===== src/rtl/divider_pkg.sv =====
// Shared definitions for the shift/subtract divider.
//   - state_t            : controller states (IDLE, CALC, DONE)
//   - DEFAULT_WIDTH      : default operand width
//   - DBZ_QUOTIENT_ALL   : all-ones quotient returned on divide-by-zero.
//                          It is kept wide so any WIDTH can slice it.
package divider_pkg;

  typedef enum logic [1:0] {
    IDLE = 2'd0,
    CALC = 2'd1,
    DONE = 2'd2
  } state_t;

  localparam int DEFAULT_WIDTH = 8;

  localparam logic [63:0] DBZ_QUOTIENT_ALL = '1;

endpackage


===== src/rtl/iteration_counter.sv =====
// Loadable down-counter with zero flag, used to count divider iterations.
// Ports:
//   clk, rst      : clock, asynchronous active-high reset
//   i_load        : load i_load_value (has priority over i_en)
//   i_en          : decrement by one (saturates at zero)
//   i_load_value  : value loaded on i_load
//   o_count       : current count
//   o_zero        : high when the count is zero
module iteration_counter #(
  parameter int SIZE = 4
) (
  input  logic            clk,
  input  logic            rst,
  input  logic            i_en,
  input  logic            i_load,
  input  logic [SIZE-1:0] i_load_value,
  output logic [SIZE-1:0] o_count,
  output logic            o_zero
);

  logic [SIZE-1:0] r_count;

  always_ff @(posedge clk or posedge rst) begin
    if (rst) begin
      r_count <= '0;
    end else if (i_load) begin
      r_count <= i_load_value;
    end else if (i_en && (r_count != '0)) begin
      r_count <= r_count - SIZE'(1);
    end
  end

  assign o_count = r_count;
  assign o_zero  = (r_count == '0);

endmodule


===== src/rtl/shift_sub_divider.sv =====
// Unsigned sequential restoring divider, one quotient bit per clock.
// Ports:
//   clk, rst        : clock, asynchronous active-high reset
//   start           : request, sampled only in IDLE
//   dividend/divisor: operands, captured when start is accepted
//   busy            : high in CALC and DONE
//   done            : one-cycle pulse, results valid and held afterwards
//   quotient        : result quotient (all ones on divide-by-zero)
//   remainder       : result remainder (dividend on divide-by-zero)
//   div_by_zero     : set with done when the captured divisor was zero
module shift_sub_divider
  import divider_pkg::*;
#(
  parameter int WIDTH = DEFAULT_WIDTH
) (
  input  logic             clk,
  input  logic             rst,
  input  logic             start,
  input  logic [WIDTH-1:0] dividend,
  input  logic [WIDTH-1:0] divisor,
  output logic             busy,
  output logic             done,
  output logic [WIDTH-1:0] quotient,
  output logic [WIDTH-1:0] remainder,
  output logic             div_by_zero
);

  localparam int CNT_W = $clog2(WIDTH + 1);
  localparam logic [CNT_W-1:0] ITER_COUNT = CNT_W'(WIDTH);

  state_t           r_state;
  state_t           w_state_next;
  logic [WIDTH-1:0] r_q;
  // The partial remainder always stays below the divisor, so only its low
  // WIDTH bits are stored; the extra borrow bit exists only in the
  // WIDTH+1-bit shifted/trial values below.
  logic [WIDTH-1:0] r_r;
  logic [WIDTH-1:0] r_d;
  logic             r_dbz;

  logic             w_cnt_load;
  logic             w_cnt_en;
  logic [CNT_W-1:0] w_cnt;
  logic             w_cnt_zero;
  logic [WIDTH:0]   w_r_shift;
  logic [WIDTH:0]   w_trial;

  iteration_counter #(
    .SIZE(CNT_W)
  ) u_iteration_counter (
    .clk         (clk),
    .rst         (rst),
    .i_en        (w_cnt_en),
    .i_load      (w_cnt_load),
    .i_load_value(ITER_COUNT),
    .o_count     (w_cnt),
    .o_zero      (w_cnt_zero)
  );

  // {R,Q} shifted left by one, then trial subtraction of the divisor.
  // A set MSB on the trial means the subtraction borrowed: restore.
  assign w_r_shift = {r_r, r_q[WIDTH-1]};
  assign w_trial   = w_r_shift - {1'b0, r_d};

  always_comb begin
    w_state_next = r_state;
    w_cnt_load   = 1'b0;
    w_cnt_en     = 1'b0;
    case (r_state)
      IDLE: begin
        if (start) begin
          w_cnt_load   = 1'b1;
          w_state_next = (divisor == '0) ? DONE : CALC;
        end
      end
      CALC: begin
        w_cnt_en = 1'b1;
        // Count of one means this edge runs the last iteration; the zero
        // check only guards against an unreachable stuck state.
        if ((w_cnt == CNT_W'(1)) || w_cnt_zero) begin
          w_state_next = DONE;
        end
      end
      DONE: begin
        w_state_next = IDLE;
      end
      default: begin
        w_state_next = IDLE;
      end
    endcase
  end

  always_ff @(posedge clk or posedge rst) begin
    if (rst) begin
      r_state <= IDLE;
      r_q     <= '0;
      r_r     <= '0;
      r_d     <= '0;
      r_dbz   <= 1'b0;
    end else begin
      r_state <= w_state_next;
      case (r_state)
        IDLE: begin
          if (start) begin
            r_d <= divisor;
            if (divisor == '0) begin
              r_q   <= DBZ_QUOTIENT_ALL[WIDTH-1:0];
              r_r   <= dividend;
              r_dbz <= 1'b1;
            end else begin
              r_q   <= dividend;
              r_r   <= '0;
              r_dbz <= 1'b0;
            end
          end
        end
        CALC: begin
          if (!w_trial[WIDTH]) begin
            r_r <= w_trial[WIDTH-1:0];
            r_q <= {r_q[WIDTH-2:0], 1'b1};
          end else begin
            r_r <= w_r_shift[WIDTH-1:0];
            r_q <= {r_q[WIDTH-2:0], 1'b0};
          end
        end
        default: begin
        end
      endcase
    end
  end

  assign busy        = (r_state != IDLE);
  assign done        = (r_state == DONE);
  assign quotient    = r_q;
  assign remainder   = r_r;
  assign div_by_zero = r_dbz;

endmodule

===== config.mk =====
export PLATFORM = ihp-sg13g2
export DESIGN_NAME = shift_sub_divider
export DESIGN_NICKNAME = d
export VERILOG_FILES = /design/src/rtl/divider_pkg.sv /design/src/rtl/iteration_counter.sv /design/src/rtl/shift_sub_divider.sv
export SDC_FILE = /design/constraint.sdc
export NUM_CORES = 1
export LEC_CHECK = 0
export BUFFER_PORTS_ARGS = -buffer_cell sg13g2_buf_2
export CORE_UTILIZATION = 40
export DETAILED_ROUTE_END_ITERATION = 10
export PLACE_DENSITY = 0.62
export SYNTH_ARGS = -nofsm -noshare
export SYNTH_HDL_FRONTEND = slang
export SYNTH_SLANG_ARGS = --single-unit

===== constraint.sdc =====
create_clock -name clk -period 1.5 [get_ports clk]
set_input_delay 0.3 -clock clk [delete_from_list [all_inputs] [get_ports clk]]
set_output_delay 0.3 -clock clk [all_outputs]
set_load 0.005 [all_outputs]

===== ihp-sg13g2_excerpts/config.mk =====
# Excerpt of ihp-sg13g2/config.mk
# A value set with ?= is a default, which the design's own settings replace.
export DONT_USE_CELLS += \
sg13g2_lgcp_1 \
sg13g2_sighold \
sg13g2_slgcp_1 \
sg13g2_dfrbp_2
export IO_PLACER_V ?= Metal2
export IO_PLACER_H ?= Metal3
export MIN_ROUTING_LAYER    ?= Metal2
export MAX_ROUTING_LAYER    ?= Metal5

===== ihp-sg13g2_excerpts/tech.lef =====
# Excerpt of ihp-sg13g2/lef/sg13g2_tech.lef
LAYER Metal1
  TYPE ROUTING ;
  DIRECTION HORIZONTAL ;
  PITCH 0.42 ;
  WIDTH 0.16 ;
END Metal1
LAYER Metal2
  TYPE ROUTING ;
  DIRECTION VERTICAL ;
  PITCH 0.48 ;
  WIDTH 0.20 ;
END Metal2
LAYER Metal3
  TYPE ROUTING ;
  DIRECTION HORIZONTAL ;
  PITCH 0.42 ;
  WIDTH 0.20 ;
END Metal3
LAYER Metal4
  TYPE ROUTING ;
  DIRECTION VERTICAL ;
  PITCH 0.48 ;
  WIDTH 0.20 ;
END Metal4
LAYER Metal5
  TYPE ROUTING ;
  DIRECTION HORIZONTAL ;
  PITCH 0.42 ;
  WIDTH 0.20 ;
END Metal5
# Excerpt of ihp-sg13g2/lef/sg13g2_stdcell.lef
SITE CoreSite
  CLASS CORE ;
  SIZE 0.48 BY 3.78 ;
END CoreSite

===== ihp-sg13g2_excerpts/setRC.tcl =====
# Excerpt of ihp-sg13g2/setRC.tcl
# kohm/um and pF/um, for estimates until the routed wires are extracted.
set_layer_rc -layer Metal2 -resistance 2.53519E-03 -capacitance 1.69121E-04
set_layer_rc -layer Metal3 -resistance 1.54329E-03 -capacitance 1.82832E-04
set_layer_rc -layer Metal4 -resistance 6.31424E-04 -capacitance 1.66454E-04
set_layer_rc -layer Metal5 -resistance 6.84051E-04 -capacitance 8.57431E-05
set_wire_rc -signal -resistance 2.07259E-03 -capacitance 1.73072E-04
set_wire_rc -clock -resistance 2.48603E-03 -capacitance 1.44812E-04

===== ihp-sg13g2_excerpts/cells.lib =====
/* Excerpt of the cell library that the flow read, with its values unchanged. It holds, for a
   selection of cell families, the type with the most instances after synthesis of the first run. It
   also covers part of the worst setup path after synthesis of the first run. Some of that path's
   arcs have their delay table, with only the index points near the path's slews and loads. Further
   tables are examples, with their first few index points only. Everything else is left out. */
/* ihp-sg13g2/lib/sg13g2_stdcell_typ_1p20V_25C.lib */
library (sg13g2_stdcell_typ_1p20V_25C) {
  delay_model : table_lookup;
  capacitive_load_unit (1,pf);
  leakage_power_unit : "1pW";
  time_unit : "1ns";
  voltage_unit : "1V";
  input_threshold_pct_fall : 50;
  input_threshold_pct_rise : 50;
  nom_temperature : 25;
  nom_voltage : 1.2;
  output_threshold_pct_fall : 50;
  output_threshold_pct_rise : 50;
  slew_lower_threshold_pct_fall : 20;
  slew_lower_threshold_pct_rise : 20;
  slew_upper_threshold_pct_fall : 80;
  slew_upper_threshold_pct_rise : 80;
  operating_conditions (sg13g2_stdcell_typ_1p20V_25C) {
    process : 1;
    temperature : 25;
    voltage : 1.2;
  }
  lu_table_template (TIMING_DELAY_7x7ds1) {
    variable_1 : input_net_transition;
    variable_2 : total_output_net_capacitance;
  }
  power_lut_template (passive_POWER_7x1ds1) {
    variable_1 : input_transition_time;
  }
  cell (sg13g2_and4_1) {
    area : 14.5152;
    pin (X) {
      direction : "output";
      function : "(A*B*C*D)";
      timing () {
        related_pin : "A";
        timing_sense : positive_unate;
        timing_type : combinational;
        cell_rise (TIMING_DELAY_7x7ds1) {
          index_1 ("0.174, 0.3294, 0.6408");
          index_2 ("0.001, 0.0234, 0.039");
          values ( \
            "0.168425, 0.252895, 0.298685", \
            "0.205512, 0.291996, 0.338017", \
            "0.258575, 0.351427, 0.397371" \
          );
        }
      }
    }
    pin (A) {
      direction : "input";
      capacitance : 0.00236977;
    }
    pin (B) {
      direction : "input";
      capacitance : 0.00249579;
    }
    pin (C) {
      direction : "input";
      capacitance : 0.00249119;
    }
    pin (D) {
      direction : "input";
      capacitance : 0.00249915;
    }
  }
  cell (sg13g2_dfrbpq_1) {
    area : 48.9888;
    cell_leakage_power : 510.516;
    pin (Q) {
      direction : "output";
      function : "IQ";
      timing () {
        related_pin : "CLK";
        timing_sense : non_unate;
        timing_type : rising_edge;
        cell_rise (TIMING_DELAY_7x7ds1) {
          index_1 ("0.0186, 0.0966");
          index_2 ("0.0234, 0.039");
          values ( \
            "0.221556, 0.264872", \
            "0.259702, 0.303134" \
          );
        }
      }
    }
    pin (CLK) {
      direction : "input";
      capacitance : 0.00276968;
      internal_power () {
        rise_power (passive_POWER_7x1ds1) {
          index_1 ("0.0186, 0.0966, 0.174");
          values ( \
            "0.0110468, 0.0106605, 0.0106869" \
          );
        }
      }
    }
    pin (D) {
      direction : "input";
      capacitance : 0.00141962;
    }
    pin (RESET_B) {
      direction : "input";
      capacitance : 0.00508666;
    }
    ff (IQ,IQN) {
      clear : "RESET_B'";
      clocked_on : "CLK";
      next_state : "D";
    }
  }
  cell (sg13g2_nand2_1) {
    area : 7.2576;
    cell_leakage_power : 81.2456;
    pin (Y) {
      direction : "output";
      function : "!(A*B)";
    }
    pin (A) {
      direction : "input";
      capacitance : 0.00288593;
    }
    pin (B) {
      direction : "input";
      capacitance : 0.00297812;
    }
  }
  cell (sg13g2_nor2_1) {
    area : 7.2576;
    pin (Y) {
      direction : "output";
      function : "!(A+B)";
      timing () {
        related_pin : "A";
        timing_sense : negative_unate;
        timing_type : combinational;
        cell_fall (TIMING_DELAY_7x7ds1) {
          index_1 ("0.0186, 0.0966, 0.174");
          index_2 ("0.001, 0.0234");
          values ( \
            "0.025147, 0.0766595", \
            "0.0514367, 0.123247", \
            "0.0665129, 0.158645" \
          );
        }
      }
    }
    pin (A) {
      direction : "input";
      capacitance : 0.00304068;
    }
    pin (B) {
      direction : "input";
      capacitance : 0.00291906;
    }
  }
  cell (sg13g2_nor3_1) {
    area : 9.072;
    cell_leakage_power : 95.0841;
    pin (Y) {
      direction : "output";
      function : "!(A+B+C)";
    }
    pin (A) {
      direction : "input";
      capacitance : 0.00301098;
    }
    pin (B) {
      direction : "input";
      capacitance : 0.00302226;
    }
    pin (C) {
      direction : "input";
      capacitance : 0.00289876;
    }
  }
  cell (sg13g2_o21ai_1) {
    area : 9.072;
    cell_leakage_power : 126.64;
    pin (Y) {
      direction : "output";
      function : "!((A1+A2)*B1)";
    }
    pin (A1) {
      direction : "input";
      capacitance : 0.00337155;
    }
    pin (A2) {
      direction : "input";
      capacitance : 0.0033406;
    }
    pin (B1) {
      direction : "input";
      capacitance : 0.00320963;
    }
  }
  cell (sg13g2_or3_2) {
    area : 14.5152;
    pin (X) {
      direction : "output";
      function : "(A+B+C)";
      timing () {
        related_pin : "A";
        timing_sense : positive_unate;
        timing_type : combinational;
        cell_rise (TIMING_DELAY_7x7ds1) {
          index_1 ("0.0186, 0.0966");
          index_2 ("0.001, 0.0468");
          values ( \
            "0.0744687, 0.148126", \
            "0.118245, 0.192609" \
          );
        }
      }
    }
    pin (A) {
      direction : "input";
      capacitance : 0.00258569;
    }
    pin (B) {
      direction : "input";
      capacitance : 0.00252154;
    }
    pin (C) {
      direction : "input";
      capacitance : 0.00239671;
    }
  }
}

# After elaboration in Yosys (flattened, before gate mapping)

Index checks and enable logic that the tools add are counted.
Widths: inputs -> output; s select.

$add $sub $neg: 2
Equal/unequal tests: 5
Multiplexer cells: 18
Reduce and logical (&&, ||, !) cells: 12

Operators by type and width:

| cell                | count |
|---|---|
| $mux 8              | 5 |
| $pmux 8 s2          | 2 |
| $sub 9x8->9         | 1 |
| $logic_not 8->1     | 1 |
| $mux 4              | 2 |
| $mux 2              | 3 |
| $reduce_and 2->1    | 3 |
| $reduce_bool 2->1   | 3 |
| $mux 1              | 5 |
| $eq 4x1->1 const B  | 1 |
| $logic_not 4->1     | 1 |
| $ne 2x2->1 const B  | 2 |
| $pmux 2 s2          | 1 |
| $reduce_bool 4->1   | 1 |
| $sub 4x1->4 const B | 1 |
| $eq 2x1->1 const B  | 1 |
| $eq 2x2->1 const B  | 1 |
| $logic_not 2->1     | 1 |
| $logic_and 1x1->1   | 1 |
| $logic_or 1x1->1    | 1 |

Bits in registers: 31
Input port bits: 19
Output and inout port bits: 19
Logic and storage cells: 43

# Depth between registers and ports, before layout

Gate-level depths: netlist of the first run.

Depth in word-level cells: 5
Depth in mapped cells: 9
Mapped depth without buffers: 7

# Modules after synthesis

Synthesis of the first run repeated with hierarchy kept, for this count alone.

Cell total of the unflattened synthesis: 253
Area, all modules: 3708.3 µm²

Modules (own cells, without submodules):

| module            | times used | cells each | area each (µm²) | seq. area each (µm²) |
|---|---|---|---|---|
| shift_sub_divider | 1          | 226        | 3292.9          | 1322.7 |
| iteration_counter | 1          | 27         | 415.5           | 196.0 |

# Worst setup path before layout of the first run

Ideal clock, no wire load.

Kind: flip-flop to flip-flop
From: reg r_r[4], in the netlist remainder[4]
To: reg r_r[2], in the netlist remainder[2]
Library setup time: 0.134 ns
Arrival: 1.344 ns
Data required time: 1.366 ns
Path slack: 0.022 ns
Cell stages (with the launch flop): 9
Buffers on the path: 1
Period minus slack after synthesis: 1.478 ns
Cells stage by stage: dfrbpq_1 nor2b_2 nor2_1 a221oi_1 and4_1 or3_2 buf_8 mux2_1 nor4_2

Cells in the longest elaborated chain, start to end: 3

RTL lines:

| what                   | RTL line                 | RTL |
|---|---|---|
| start, declared        | shift_sub_divider.sv:37  | `logic [WIDTH-1:0] r_r;` |
| start signal, assigned | shift_sub_divider.sv:108 | `r_r <= dividend;` |
| start signal, assigned | shift_sub_divider.sv:119 | `r_r <= w_trial[WIDTH-1:0];` |
| start signal, assigned | shift_sub_divider.sv:122 | `r_r <= w_r_shift[WIDTH-1:0];` |
| $sub 9x8->9            | shift_sub_divider.sv:63  | `assign w_trial = w_r_shift - {1'b0, r_d};` |
| $mux 8                 | shift_sub_divider.sv:118 | `if (!w_trial[WIDTH]) begin` |
| $pmux 8 s2             | shift_sub_divider.sv:102 | `case (r_state)` |

Every way passes these cells.
A chain may end at the register's enable or synchronous reset.

# Worst setup path after layout of the first run

From: reg r_r[3], in the netlist remainder[3]
To: reg r_r[3], in the netlist remainder[3]

The elaborated chain is that of the path after synthesis.

# Use of the excerpt's cells after synthesis of the first run

Cells by type:

| library cell                  | count | total area (µm²) |
|---|---|---|
| dfrbpq_1                      | 31    | 1518.7 |
| nor3_1                        | 28    | 254.0 |
| o21ai_1                       | 28    | 254.0 |
| nand2_1                       | 24    | 174.2 |
| nor2_1                        | 14    | 101.6 |
| and4_1                        | 8     | 116.1 |
| or3_2                         | 1     | 14.5 |
| types not in the excerpt (21) | 143   | 1665.5 |
| total                         | 277   | 4098.6 |

# Cell delays on the worst setup path before layout of the first run

Ideal clock, no wire load.

Kind: flip-flop to flip-flop
Clock arrival at the launching flip-flop: 0.0000 ns

Arcs:

| library cell | arc    | edges      | slew at the input (ns) | output load (pF) | cell delay (ns) | output arrival (ns) |
|---|---|---|---|---|---|---|
| dfrbpq_1     | CLK->Q | rise->rise | 0.0000                 | 0.0254           | 0.2179          | 0.2179 |
| nor2b_2      | B_N->Y | rise->rise | 0.1110                 | 0.0177           | 0.1707          | 0.3886 |
| nor2_1       | A->Y   | rise->fall | 0.0986                 | 0.0061           | 0.0684          | 0.4570 |
| a221oi_1     | A1->Y  | fall->rise | 0.0487                 | 0.0107           | 0.2052          | 0.6622 |
| and4_1       | A->X   | rise->rise | 0.2026                 | 0.0056           | 0.1925          | 0.8548 |
| or3_2        | A->X   | rise->rise | 0.0524                 | 0.0189           | 0.1223          | 0.9771 |
| buf_8        | A->X   | rise->rise | 0.0534                 | 0.0443           | 0.0898          | 1.0669 |
| mux2_1       | S->X   | rise->fall | 0.0367                 | 0.0057           | 0.1603          | 1.2272 |
| nor4_2       | B->Y   | fall->rise | 0.0430                 | 0.0014           | 0.1168          | 1.3440 |

Arrival: 1.3440 ns
Data required time: 1.3655 ns
Path slack: 0.0215 ns

==> qor.csv, run 1 <==
stage,metric,value,unit
final_layout,n_diodes,0,
grt,initial antenna violation count,0,
final_layout,share of cells above drive strength 1,19.5,%
place,Final GP Congestion,0.504,
synth,Synth warnings,1,
synth,"Cell Area, Synth",4100,sq um
critical_path,"Max FO, Critical Path",6,
floorplan,Core Area,9910,sq um
detailed_routing,via count,2404,
detailed_routing,WL Metal2,4.76,mm
detailed_routing,WL per Instance,25.2,um
synth,Netlist cell types,28,
final_layout,"most common cell after layout, fill and taps aside",buf_1,
synth,syn_area_per_cell,14.8,sq um
sta,Max-slew headroom,88.6,%
hold_path,hold crit path type,primary input to flop,
grt,vias in the first global route,2354,
critical_path,CP arrival,1.57,ns
sta,max-fanout violation count,0,
place,dpl hpwl,7.23,mm
cts,hold buffers post-CTS,0,
grt,total gr overflow,0,
sta,final setup vio count,0,
synth,"flops & latches, synth",31,
final_layout,"commonest non-fill, non-tap cells in the layout","buf_1, buf_2, dfrbpq_1, o21ai_1, nor3_1",
sta,Final Hold Fails,0,
critical_path,WP data required,1.59,ns
detailed_routing,wire length on Metal3,4.10,mm
critical_path,Setup CP Type,flop to flop,
critical_path,Critical Path Sink Type,flop,
floorplan,Tapcells,0,
floorplan,die width,136,um
final_layout,Nets,390,
synth,"Seq/Total Area, Yosys",37.1,%
synth,Post-synth top flop,dfrbpq_1,
sta,"Min Clock Period, post-route",1.48,ns
grt,largest net degree at the start of global routing,9,
detailed_routing,Metal4 WL post-DR,450,um
place,Port Buf Inserts,37,
cts,Clock Latency Late Sink,0.22,ns
floorplan,die height,136,um
final_layout,layout overhead on the synthesized area,20.8,%
grt,first-pass GRT wire length,14.5,mm
cts,TritonCTS clock tree,done,
detailed_routing,First-pass DRT Iterations,4,
synth,Area contributors post-synth,"dfrbpq_1, mux2_1, nor3_1, o21ai_1, a221oi_1",
sta,Setup Skew,0.00365,ns
synth,Yosys top cell area share,37.1,%
cts,CTS Sinks,31,
final_layout,Final Util,50.0,%
synth,Mapped Nets,296,
power,maximum VDD drop,0.0103,V
power,Leakage,330,nW
status,status,"finished, final reports clean",
run,Max Cap Violations,0,
detailed_routing,vias per cell,6.50,
critical_path,crit path launch type,flop,
sta,Slew Limit Fails,0,
sta,RSZ-0062 raised after global routing,true,
power,Power Total,0.00549,W
floorplan,DIE AREA,18600,sq um
sta,fin crit share,98.6,%
cts,"CTS clk-pin slew, worst paths",0.04,ns
cts,root buf cell,buf_4,
cts,Num CTS Buffers,9,
grt,total track usage,7.01,%
detailed_routing,Iter 0 DRT Violations,190,
detailed_routing,DRC Markers,0,
cts,Clock Path Buffers,2,
sta,Max Freq,676,MHz
detailed_routing,"wirelength, routed",9.32,mm
cts,H-Tree Depth,3,
synth,largest area contributor in the netlist,dfrbpq_1,
synth,Post-Syn Instances,277,
power,Pwr Density,1110,nW/um^2
detailed_routing,post-route ant nets,0,
floorplan,total I/O pin count,38,
floorplan,initial core utilization,41.4,%
floorplan,# rows,26,
sta,worst-margin pin slew,0.287,ns
==> per-layer routing <==
| metal | vias to the layer above | share of wire [%] | global-route usage [%] |
|---|---|---|---|
| Metal1 | 1231 | - | - |
| Metal2 | 1100 | 51 | 17.7 |
| Metal3 | 71 | 44 | 11.1 |
| Metal4 | 2 | 4.8 | 0 |
| Metal5 | - | 0.097 | 0 |
==> Yosys cell counts (10+ instances only) <==
| library cell | number |
|---|---|
| a21oi_1 | 13 |
| a221oi_1 | 12 |
| buf_1 | 16 |
| dfrbpq_1 | 31 |
| inv_1 | 10 |
| mux2_1 | 14 |
| nand2_1 | 24 |
| nand2b_1 | 12 |
| nand3b_1 | 11 |
| nor2_1 | 14 |
| nor3_1 | 28 |
| o21ai_1 | 28 |
==> layout make-up <==
| cell class | count | area [sq um] |
|---|---|---|
| fillers | 605 | 4960 |
| multi-input cells | 218 | 2390 |
| flip-flops and latches | 31 | 1520 |
| repair buffers | 101 | 847 |
| clock buffers | 9 | 131 |
| inverters | 10 | 56.2 |
| clock inverters | 1 | 5.44 |
==> flip-flops by register name, summed over array words and instances, names as in the netlist <==
register and flops:
div_by_zero 1, quotient 8, r_d 8, r_state 2
remainder 8, u_iteration_counter.o_count 4
==> what timing repair did <==
action,CTS,global route
hold endpoints to repair,0,0
setup buffers,5,2
pin swaps,2,6
resized for setup,2,6
endpoints found under the setup margin,3,9
==> where the power goes <==
group,internal [W],switching [W]
Combinational,0.00148,0.00163
Sequential,0.00170,0.000267
Clock,0.000221,0.000192
==> through the flow <==
stage / area, sq um / setup TNS [ns] / std cells / setup slack (ns) / hold WS, ns
after CTS: 4900 / 0 / 368 / 0.00538 / 0.251
after global routing: 4950 / -0.294 / 370 / -0.0654 / 0.240
after global placement: 4720 / 0 / 353 / 0.0382 / 0.276
final: 4950 / 0 / 370 / 0.0212 / 0.260
after floorplan: 4100 / 0 / 277 / 0.0215 / 0.270
after detailed placement: 4720 / -0.0228 / 353 / -0.0196 / 0.274
==> worst max-delay path: stages (launching register included) <==
cell      delay, ns
dfrbpq_1       0.19
nor2b_2        0.15
nor4_1         0.07
a221oi_1       0.21
and4_1         0.21
or3_2          0.12
buf_4          0.11
mux2_1         0.17
nor4_2         0.12
==> worst paths after layout <==
path	startpoint	endpoint	slack (ns)	cells past startpoint
max	remainder[3]	remainder[3]	0.02	8
min	divisor[4]	r_d[4]	0.26	3
max reg2reg	remainder[3]	remainder[3]	0.02	8
min reg2reg	div_by_zero	div_by_zero	0.29	2
max in group asynchronous	rst	u_iteration_counter.o_count[2]	0.77	4
min in group asynchronous	rst	div_by_zero	0.39	2
==> cells by family (layout without fill, tap and decap cells) <==
| kind of cell | count (synthesis) | after routing | share of synthesized area (%) |
|---|---|---|---|
| and+or+nand+nor | 136 | 136 | 33.4 |
| xor gates and xnor gates | 5 | 5 | 1.77 |
| AOI/OAI and AO/OA | 63 | 63 | 16.2 |
| DFF | 31 | 31 | 37.1 |
| muxes | 14 | 14 | 6.20 |
| buffers and inverters | 28 | 121 | 5.31 |
(Power assumes the default switching activity.)
==> run 2, diff against run 1 <==
==> constraint.sdc (replaced) <==
create_clock -name clk -period 1.5 [get_ports clk]
set_input_delay 0.375 -clock clk [delete_from_list [all_inputs] [get_ports clk]]
set_output_delay 0.375 -clock clk [all_outputs]
set_load 0.005 [all_outputs]
==> run 2 against run 1 <==
The run now ends with negative setup slack unresolved. First-iteration DRC count decreased by 24%. Clock skew is essentially flat. Non-clock buffer count up 5. Highest routed layer unchanged. Critical endpoint is now remainder[4]. Total power increased by 1.6%. Maximum frequency fell by 6.7%. Clock power is 4% higher. Wire length up 3.6%. Via count grew 1.2%.
==> qor.csv, run 2 (synthesis results as in run 1) <==
stage,metric,value,unit,change
critical_path,Critical Path Sink Type,flop,,unchanged
final_layout,layout filler cell count,605,,unchanged
grt,initial antenna violation count,0,,unchanged
sta,fin crit share,106,%,was 98.6%
run,Max Cap Violations,0,,unchanged
sta,Setup Skew,0.00366,ns,was 0.00365 ns
critical_path,crit path launch type,flop,,unchanged
critical_path,CP Cell Sequence,nor2b_2 -> nor2_2 -> a221oi_1 -> buf_1 -> and4_1 -> or3_2 -> buf_8 -> mux2_1 -> nor4_2,,was nor2b_2 -> nor4_1 -> a221oi_1 -> and4_1 -> or3_2 -> buf_4 -> mux2_1 -> nor4_2
grt,total gr overflow,0,,unchanged
floorplan,Tapcells,0,,unchanged
sta,Fin Setup TNS,-0.244,ns,was 0 ns
final_layout,Final Util,50.2,%,was 50.0%
power,Pwr Density,1120,nW/um^2,was 1110 nW/um^2
detailed_routing,First-pass DRT Iterations,4,,unchanged
grt,vias in the first global route,2438,,"was 2,354"
sta,Slew Limit Fails,0,,unchanged
critical_path,Critical Path End,remainder[4],,was remainder[3]
grt,GR Layer Usage Metal2,18.9,%,was 17.7%
sta,"Min Clock Period, post-route",1.59,ns,was 1.48 ns
sta,worst-margin pin slew,0.231,ns,was 0.287 ns
detailed_routing,Iter 0 DRT Violations,145,,was 190
sta,post-route worst setup slack,-0.0853,ns,was 0.0212 ns
cts,root buf cell,buf_4,,unchanged
critical_path,Crit. Startpoint,remainder[3],,unchanged
cts,CTS Sinks,31,,unchanged
cts,"CTS clk-pin slew, worst paths",0.04,ns,about the same
critical_path,Worst path slowest cell,dfrbpq_2,,was a221oi_1
power,Psw,0.00213,W,was 0.00209 W
cts,Num CTS Buffers,9,,unchanged
cts,hold buffers post-CTS,0,,unchanged
floorplan,total I/O pin count,38,,unchanged
floorplan,initial core utilization,41.4,%,unchanged
floorplan,die width,136,um,unchanged
grt,GR Layer Usage Metal3,11.4,%,was 11.1%
power,Leakage,327,nW,was 330 nW
sta,Max-slew headroom,90.8,%,was 88.6%
final_layout,Finished Cell Area,4980,sq um,was 4950 sq um
floorplan,# rows,26,,unchanged
critical_path,worst r2r src,remainder[3],,unchanged
sta,max-fanout violation count,0,,unchanged
grt,gr busiest metal,Metal2,,unchanged
grt,first-pass GRT wire length,15.1,mm,was 14.5 mm
final_layout,"commonest non-fill, non-tap cells in the layout","buf_1, buf_2, o21ai_1, nor3_1, dfrbpq_1",,"was buf_1, buf_2, dfrbpq_1, o21ai_1, nor3_1"
power,maximum VDD drop,0.00742,V,was 0.0103 V
power,clock power share,7.7,%,was 7.5%
cts,TritonCTS clock tree,done,,unchanged
grt,largest net degree at the start of global routing,9,,unchanged
place,Inst Count DP,353,,unchanged
power,logic gate share of total power,57.2,%,was 56.6%
cts,H-Tree Depth,3,,unchanged
critical_path,FF-to-FF setup slack,-0.09,ns,was 0.02 ns
floorplan,DIE AREA,18600,sq um,unchanged
critical_path,WP data required,1.59,ns,about the same
detailed_routing,"wirelength, routed",9.65,mm,was 9.32 mm
critical_path,worst stage delay on the critical path,0.19,ns,was 0.21 ns
power,P_int,0.00345,W,was 0.00341 W
detailed_routing,via count,2433,,"was 2,404"
final_layout,"most common cell after layout, fill and taps aside",buf_1,,unchanged
place,Port Buf Inserts,37,,unchanged
floorplan,Core Area,9910,sq um,unchanged
critical_path,CP arrival,1.67,ns,was 1.57 ns
hold_path,hold crit path type,flop to flop,,was primary input to flop
cts,Clock Path Buffers,2,,unchanged
grt,Metal4 Resource Use GR,0.0764,%,was 0%
grt,total track usage,7.38,%,was 7.01%
place,dpl hpwl,7.40,mm,was 7.23 mm
final_layout,layout overhead on the synthesized area,21.4,%,was 20.8%
critical_path,Reg2Reg Depth,9,,was 8
sta,final setup vio count,4,,was 0
place,Final GP Congestion,0.507,,was 0.504
final_layout,Nets,395,,was 390
power,Seq pwr share,35.1,%,was 35.9%
cts,Clock Latency Late Sink,0.23,ns,was 0.22 ns
critical_path,Setup CP Type,flop to flop,,unchanged
detailed_routing,DRC Markers,0,,unchanged
status,status,"finished, violations left",,"was finished, final reports clean"
detailed_routing,post-route ant nets,0,,unchanged
sta,Final Hold Fails,0,,unchanged
place,post-placement setup slack,-0.0428,ns,was -0.0196 ns
critical_path,"Max FO, Critical Path",6,,unchanged
place,"Cell Area, Placed",4700,sq um,was 4720 sq um
final_layout,Finished Layout Cells,375,,was 370
final_layout,share of cells above drive strength 1,18.4,%,was 19.5%
detailed_routing,vias per cell,6.49,,was 6.50
detailed_routing,WL per Instance,25.7,um,was 25.2 um
sta,RSZ-0062 raised after global routing,true,,unchanged
sta,Max Freq,631,MHz,was 676 MHz
final_layout,n_diodes,0,,unchanged
power,Net Sw Frac,38.1,%,was 38.0%
floorplan,die height,136,um,unchanged
status,failing checks,negative setup slack,,
critical_path,Reg-to-Reg End,remainder[4],,was remainder[3]
run 2: layer usage:
metal | wire length, um | share of wire (%) | up-vias
Metal5 | 6 | 0.062 | -
Metal4 | 476 | 4.9 | 2
Metal3 | 4180 | 43 | 92
Metal2 | 4990 | 52 | 1093
Metal1 | - | - | 1246
run 2: through the flow:
step / power, W / hold slack, ns
floorplan: 0.00396 / 0.270
global placement: 0.00483 / 0.274
detailed placement: 0.00487 / 0.280
CTS: 0.00541 / 0.291
global route: 0.00599 / 0.308
finish: 0.00558 / 0.291
run 2: cell type report:
type	count	area, sq um	share of cell area [%]
inverter	10	54.4	1.09
clock buffer	9	131	2.62
timing repair buffer	106	876	17.6
multi-input combinational	218	2390	47.9
clock inverter	1	5.44	0.109
sequential	31	1520	30.6
run 2: timing repair:
item / 4_1_cts / 5_1_grt
setup buffers: 7 / 7
gates resized for setup: 2 / 9
pin swaps: 4 / 15
endpoints found under the setup margin: 4 / 9
gates cloned: 0 / 0
run 2: worst min-delay path by stage:
stage           startpoint           to  slack, ns  cells after the start
6_report       div_by_zero  div_by_zero       0.29                      2
3_3_place_gp   div_by_zero  div_by_zero       0.27                      2
5_1_grt         divisor[2]       r_d[2]       0.31                      3
2_1_floorplan  div_by_zero  div_by_zero       0.27                      2
4_1_cts        div_by_zero  div_by_zero       0.29                      2
3_5_place_dp   div_by_zero  div_by_zero       0.28                      2
run 2: worst max-delay path: cells and delay by family (launching register included):
kind | cells | cell delay [ns]
buffers and inverters | 2 | 0.22
muxes | 1 | 0.17
DFF | 1 | 0.19
and+or+nand+nor | 5 | 0.67
AOI/OAI and AO/OA | 1 | 0.19
run 2: power groups by stage:
stage	clock [W]	sequential [W]	combinational, W
5_1_grt	0.000478	0.00200	0.00352
3_5_place_dp	0	0.00196	0.00291
2_1_floorplan	0	0.00192	0.00205
3_3_place_gp	0	0.00195	0.00288
6_report	0.000431	0.00196	0.00319
4_1_cts	0.000439	0.00195	0.00303
==> run 3, diff against run 2 <==
Settings changed: ABC_AREA from default to 1, PLACE_DENSITY 0.62 to 0.64.
==> run 3 against run 2 <==
The run still ends with negative setup slack unresolved. Cell count fell by 20%. Non-clock buffer count fell by 33. Worst hold slack improved by 0.0097 ns. Cell area shrank 20%. Sequential cell count stayed put. Global-route usage is 1.3 points lower. Sequential share of layout area up 7.5 points. Clock skew grew 0.0014 ns. Worst setup slack gained 0.071 ns. Maximum frequency rose by 4.7%. Critical endpoint is now remainder[5]. Largest cell class is now flip-flops and latches.
==> qor.csv, run 3 <==
stage,metric,value,unit,change
status,status,"finished, violations left",,unchanged
status,failing checks,negative setup slack,,unchanged
cts,root buf cell,buf_4,,unchanged
critical_path,Reg-to-Reg End,remainder[5],,was remainder[4]
critical_path,CP Cell Sequence,inv_4 -> nor2_2 -> o21ai_1 -> nand2_1 -> nand2_2 -> nand2_2 -> nand2_2 -> nand2_2 -> nand2_2 -> nand2_2 -> nand2_2 -> nand2_2 -> nand2_2 -> nand2_2 -> nand2_2 -> nand2_2 -> nand2_2 -> buf_8 -> nand2_2 -> nand3_1 -> a22oi_1,,was nor2b_2 -> nor2_2 -> a221oi_1 -> buf_1 -> and4_1 -> or3_2 -> buf_8 -> mux2_1 -> nor4_2
detailed_routing,Iter 0 DRT Violations,71,,was 145
grt,vias in the first global route,1796,,"was 2,438"
cts,Clock Latency Late Sink,0.22,ns,was 0.23 ns
final_layout,n_diodes,0,,unchanged
floorplan,total I/O pin count,38,,unchanged
grt,total track usage,6.12,%,was 7.38%
detailed_routing,DRC Markers,0,,unchanged
place,Port Buf Inserts,37,,unchanged
final_layout,Finished Layout Cells,301,,was 375
sta,final setup vio count,2,,was 4
cts,H-Tree Depth,3,,unchanged
floorplan,Core Area,7760,sq um,was 9910 sq um
critical_path,"most used cell, CP",nand2_2,,
grt,total gr overflow,0,,unchanged
detailed_routing,vias per cell,5.49,,was 6.49
synth,"Seq/Total Area, Yosys",46.9,%,was 37.1%
critical_path,Worst path top cell family by delay,simple AND/OR/NAND/NOR gates,,unchanged
critical_path,WP data required,1.59,ns,about the same
floorplan,die width,125,um,was 136 um
synth,synth cell count leaders,"nand2_1, dfrbpq_1, inv_1, nor2_1, o21ai_1",,"was dfrbpq_1, nor3_1, o21ai_1, nand2_1, buf_1"
floorplan,DIE AREA,15600,sq um,"was 18,600 sq um"
synth,syn_area_per_cell,14.5,sq um,was 14.8 sq um
critical_path,"Max FO, Critical Path",4,,was 6
critical_path,FF-to-FF setup slack,-0.01,ns,was -0.09 ns
sta,fin crit share,101,%,was 106%
sta,worst-margin pin slew,0.243,ns,was 0.231 ns
critical_path,crit path launch type,flop,,unchanged
synth,largest area contributor in the netlist,dfrbpq_1,,unchanged
critical_path,Bufs and invs on worst path,2,,unchanged
place,"Cell Area, Placed",3710,sq um,was 4700 sq um
floorplan,Tapcells,0,,unchanged
grt,first-pass GRT wire length,10.4,mm,was 15.1 mm
synth,Area contributors post-synth,"dfrbpq_1, nand2_1, xnor2_1, inv_1, a22oi_1",,"was dfrbpq_1, mux2_1, nor3_1, o21ai_1, a221oi_1"
place,dpl hpwl,5.02,mm,was 7.40 mm
final_layout,Final Util,51.4,%,was 50.2%
detailed_routing,wire length on Metal3,3.04,mm,was 4.18 mm
final_layout,share of cells above drive strength 1,26.2,%,was 18.4%
synth,Post-Syn Instances,224,,was 277
detailed_routing,post-route ant nets,0,,unchanged
sta,RSZ-0062 raised after global routing,true,,unchanged
sta,max-fanout violation count,0,,unchanged
sta,Final Hold Fails,0,,unchanged
final_layout,Nets,321,,was 395
critical_path,Critical Path Sink Type,flop,,unchanged
place,post-placement setup slack,-0.0572,ns,was -0.0428 ns
critical_path,worst stage delay on the critical path,0.20,ns,was 0.19 ns
critical_path,Setup CP Type,flop to flop,,unchanged
sta,Slew Limit Fails,0,,unchanged
detailed_routing,Metal4 WL post-DR,88,um,was 476 um
synth,Post-synth top flop,dfrbpq_1,,unchanged
synth,most frequent cell after synthesis,nand2_1,,was dfrbpq_1
sta,Setup Skew,0.00508,ns,was 0.00366 ns
synth,Synth warnings,1,,unchanged
critical_path,Worst path slowest cell,dfrbpq_2,,unchanged
final_layout,Finished Cell Area,3990,sq um,was 4980 sq um
detailed_routing,via count,1653,,"was 2,433"
synth,Yosys top cell area share,46.9,%,was 37.1%
critical_path,CP Depth,21,,was 9
synth,Netlist cell types,25,,was 28
hold_path,hold crit path type,flop to flop,,unchanged
floorplan,initial core utilization,41.7,%,was 41.4%
final_layout,FF+latch area,1520,sq um,about the same
final_layout,layout overhead on the synthesized area,23.0,%,was 21.4%
hold_path,worst hold path depth,2,,unchanged
cts,CTS Sinks,31,,unchanged
final_layout,"commonest non-fill, non-tap cells in the layout","buf_2, buf_1, inv_1, dfrbpq_1, nand2_1",,"was buf_1, buf_2, o21ai_1, nor3_1, dfrbpq_1"
grt,largest net degree at the start of global routing,9,,unchanged
synth,Mapped Nets,243,,was 296
critical_path,worst r2r src,r_d[0],,was remainder[3]
detailed_routing,First-pass DRT Iterations,4,,unchanged
cts,hold buffers post-CTS,0,,unchanged
detailed_routing,WL Metal2,3.27,mm,was 4.99 mm
sta,post-route worst setup slack,-0.0142,ns,was -0.0853 ns
critical_path,Reg2Reg Depth,21,,was 9
detailed_routing,"wirelength, routed",6.39,mm,was 9.65 mm
hold_path,hold endpoint,u_iteration_counter.o_count[3],,was div_by_zero
cts,"CTS clk-pin slew, worst paths",0.04,ns,about the same
cts,TritonCTS clock tree,done,,unchanged
synth,"flops & latches, synth",31,,unchanged
sta,Max Freq,660,MHz,was 631 MHz
place,Inst Count DP,282,,was 353
sta,Max-slew headroom,90.3,%,was 90.8%
critical_path,CP arrival,1.61,ns,was 1.67 ns
final_layout,layout filler cell count,465,,was 605
cts,Num CTS Buffers,9,,unchanged
run,Max Cap Violations,0,,unchanged
place,Final GP Congestion,0.489,,was 0.507
cts,Clock Path Buffers,2,,unchanged
synth,"Cell Area, Synth",3240,sq um,was 4100 sq um
floorplan,# rows,23,,was 26
final_layout,"most common cell after layout, fill and taps aside",buf_2,,was buf_1
final_layout,multi-input logic area,1500,sq um,was 2390 sq um
sta,"Min Clock Period, post-route",1.51,ns,was 1.59 ns
grt,initial antenna violation count,0,,unchanged
floorplan,die height,125,um,was 136 um
hold_path,hold_sp,u_iteration_counter.o_count[3],,was div_by_zero
detailed_routing,WL per Instance,21.2,um,was 25.7 um
## run 3: changes by cell type after synthesis, sizes merged, moves of 12 or more
cell   change
mux2      -13
nand2     +25
nor4      -13
o21ai     -12
inv       +24
buf       -12
nor3      -25
## run 3: how the worst max path moves through the flow
| stage | slack [ns] | startpoint | to |
|---|---|---|---|
| 2_1_floorplan | 0.07 | r_d[0] | remainder[3] |
| 3_5_place_dp | -0.06 | r_d[0] | remainder[5] |
| 5_1_grt | -0.18 | r_d[0] | remainder[1] |
| 4_1_cts | 0.003 | r_d[1] | remainder[5] |
| 6_report | -0.01 | r_d[0] | remainder[5] |
| 3_3_place_gp | -0.03 | r_d[0] | remainder[5] |
## run 3: cells by family (layout without fill, tap and decap cells)
group	after synthesis	after routing	synth area share, %
compound gates	45	45	13.8
simple gates	92	92	24.0
flops	31	31	46.9
buf+inv	40	117	8.01
mux	1	1	0.560
xor+xnor	15	15	6.72
## run 3: cell type report
cell class                 instances  share of cell area, %
clock inverter                     1                  0.137
multi-input combinational        153                   37.6
clock buffer                       9                   3.28
inverter                          34                   4.87
timing repair buffer              73                   16.0
sequential                        31                   38.1
## run 3: through the flow
stage                     hold slack, ns  TNS [ns]
after CTS                          0.298         0
final                              0.301   -0.0262
after floorplan                    0.268         0
after global routing               0.294     -1.49
after global placement             0.282   -0.0545
after detailed placement           0.287    -0.150
## run 3: layer usage
metal,part of all wire [%],vias up,track usage [%]
Metal1,-,910,-
Metal2,51,726,14.9
Metal3,48,17,10.1
Metal4,1.4,0,0
Metal5,0,-,0
## run 3: timing repair
action / 4_1_cts / 5_1_grt
endpoints found under the setup margin: 8 / 9
pin swaps: 4 / 14
setup buffers: 6 / 3
gates cloned: 0 / 0
gates resized for setup: 4 / 11
## run 3: tightest hold or removal path: stages (launching register included)
cell and delay (ns):
dfrbpq_1 0.18, o21ai_1 0.04, nand2_1 0.04
Power of run 3 is not shown: default switching activity piles up to over one toggle a cycle in this logic, so the estimate is an artifact.
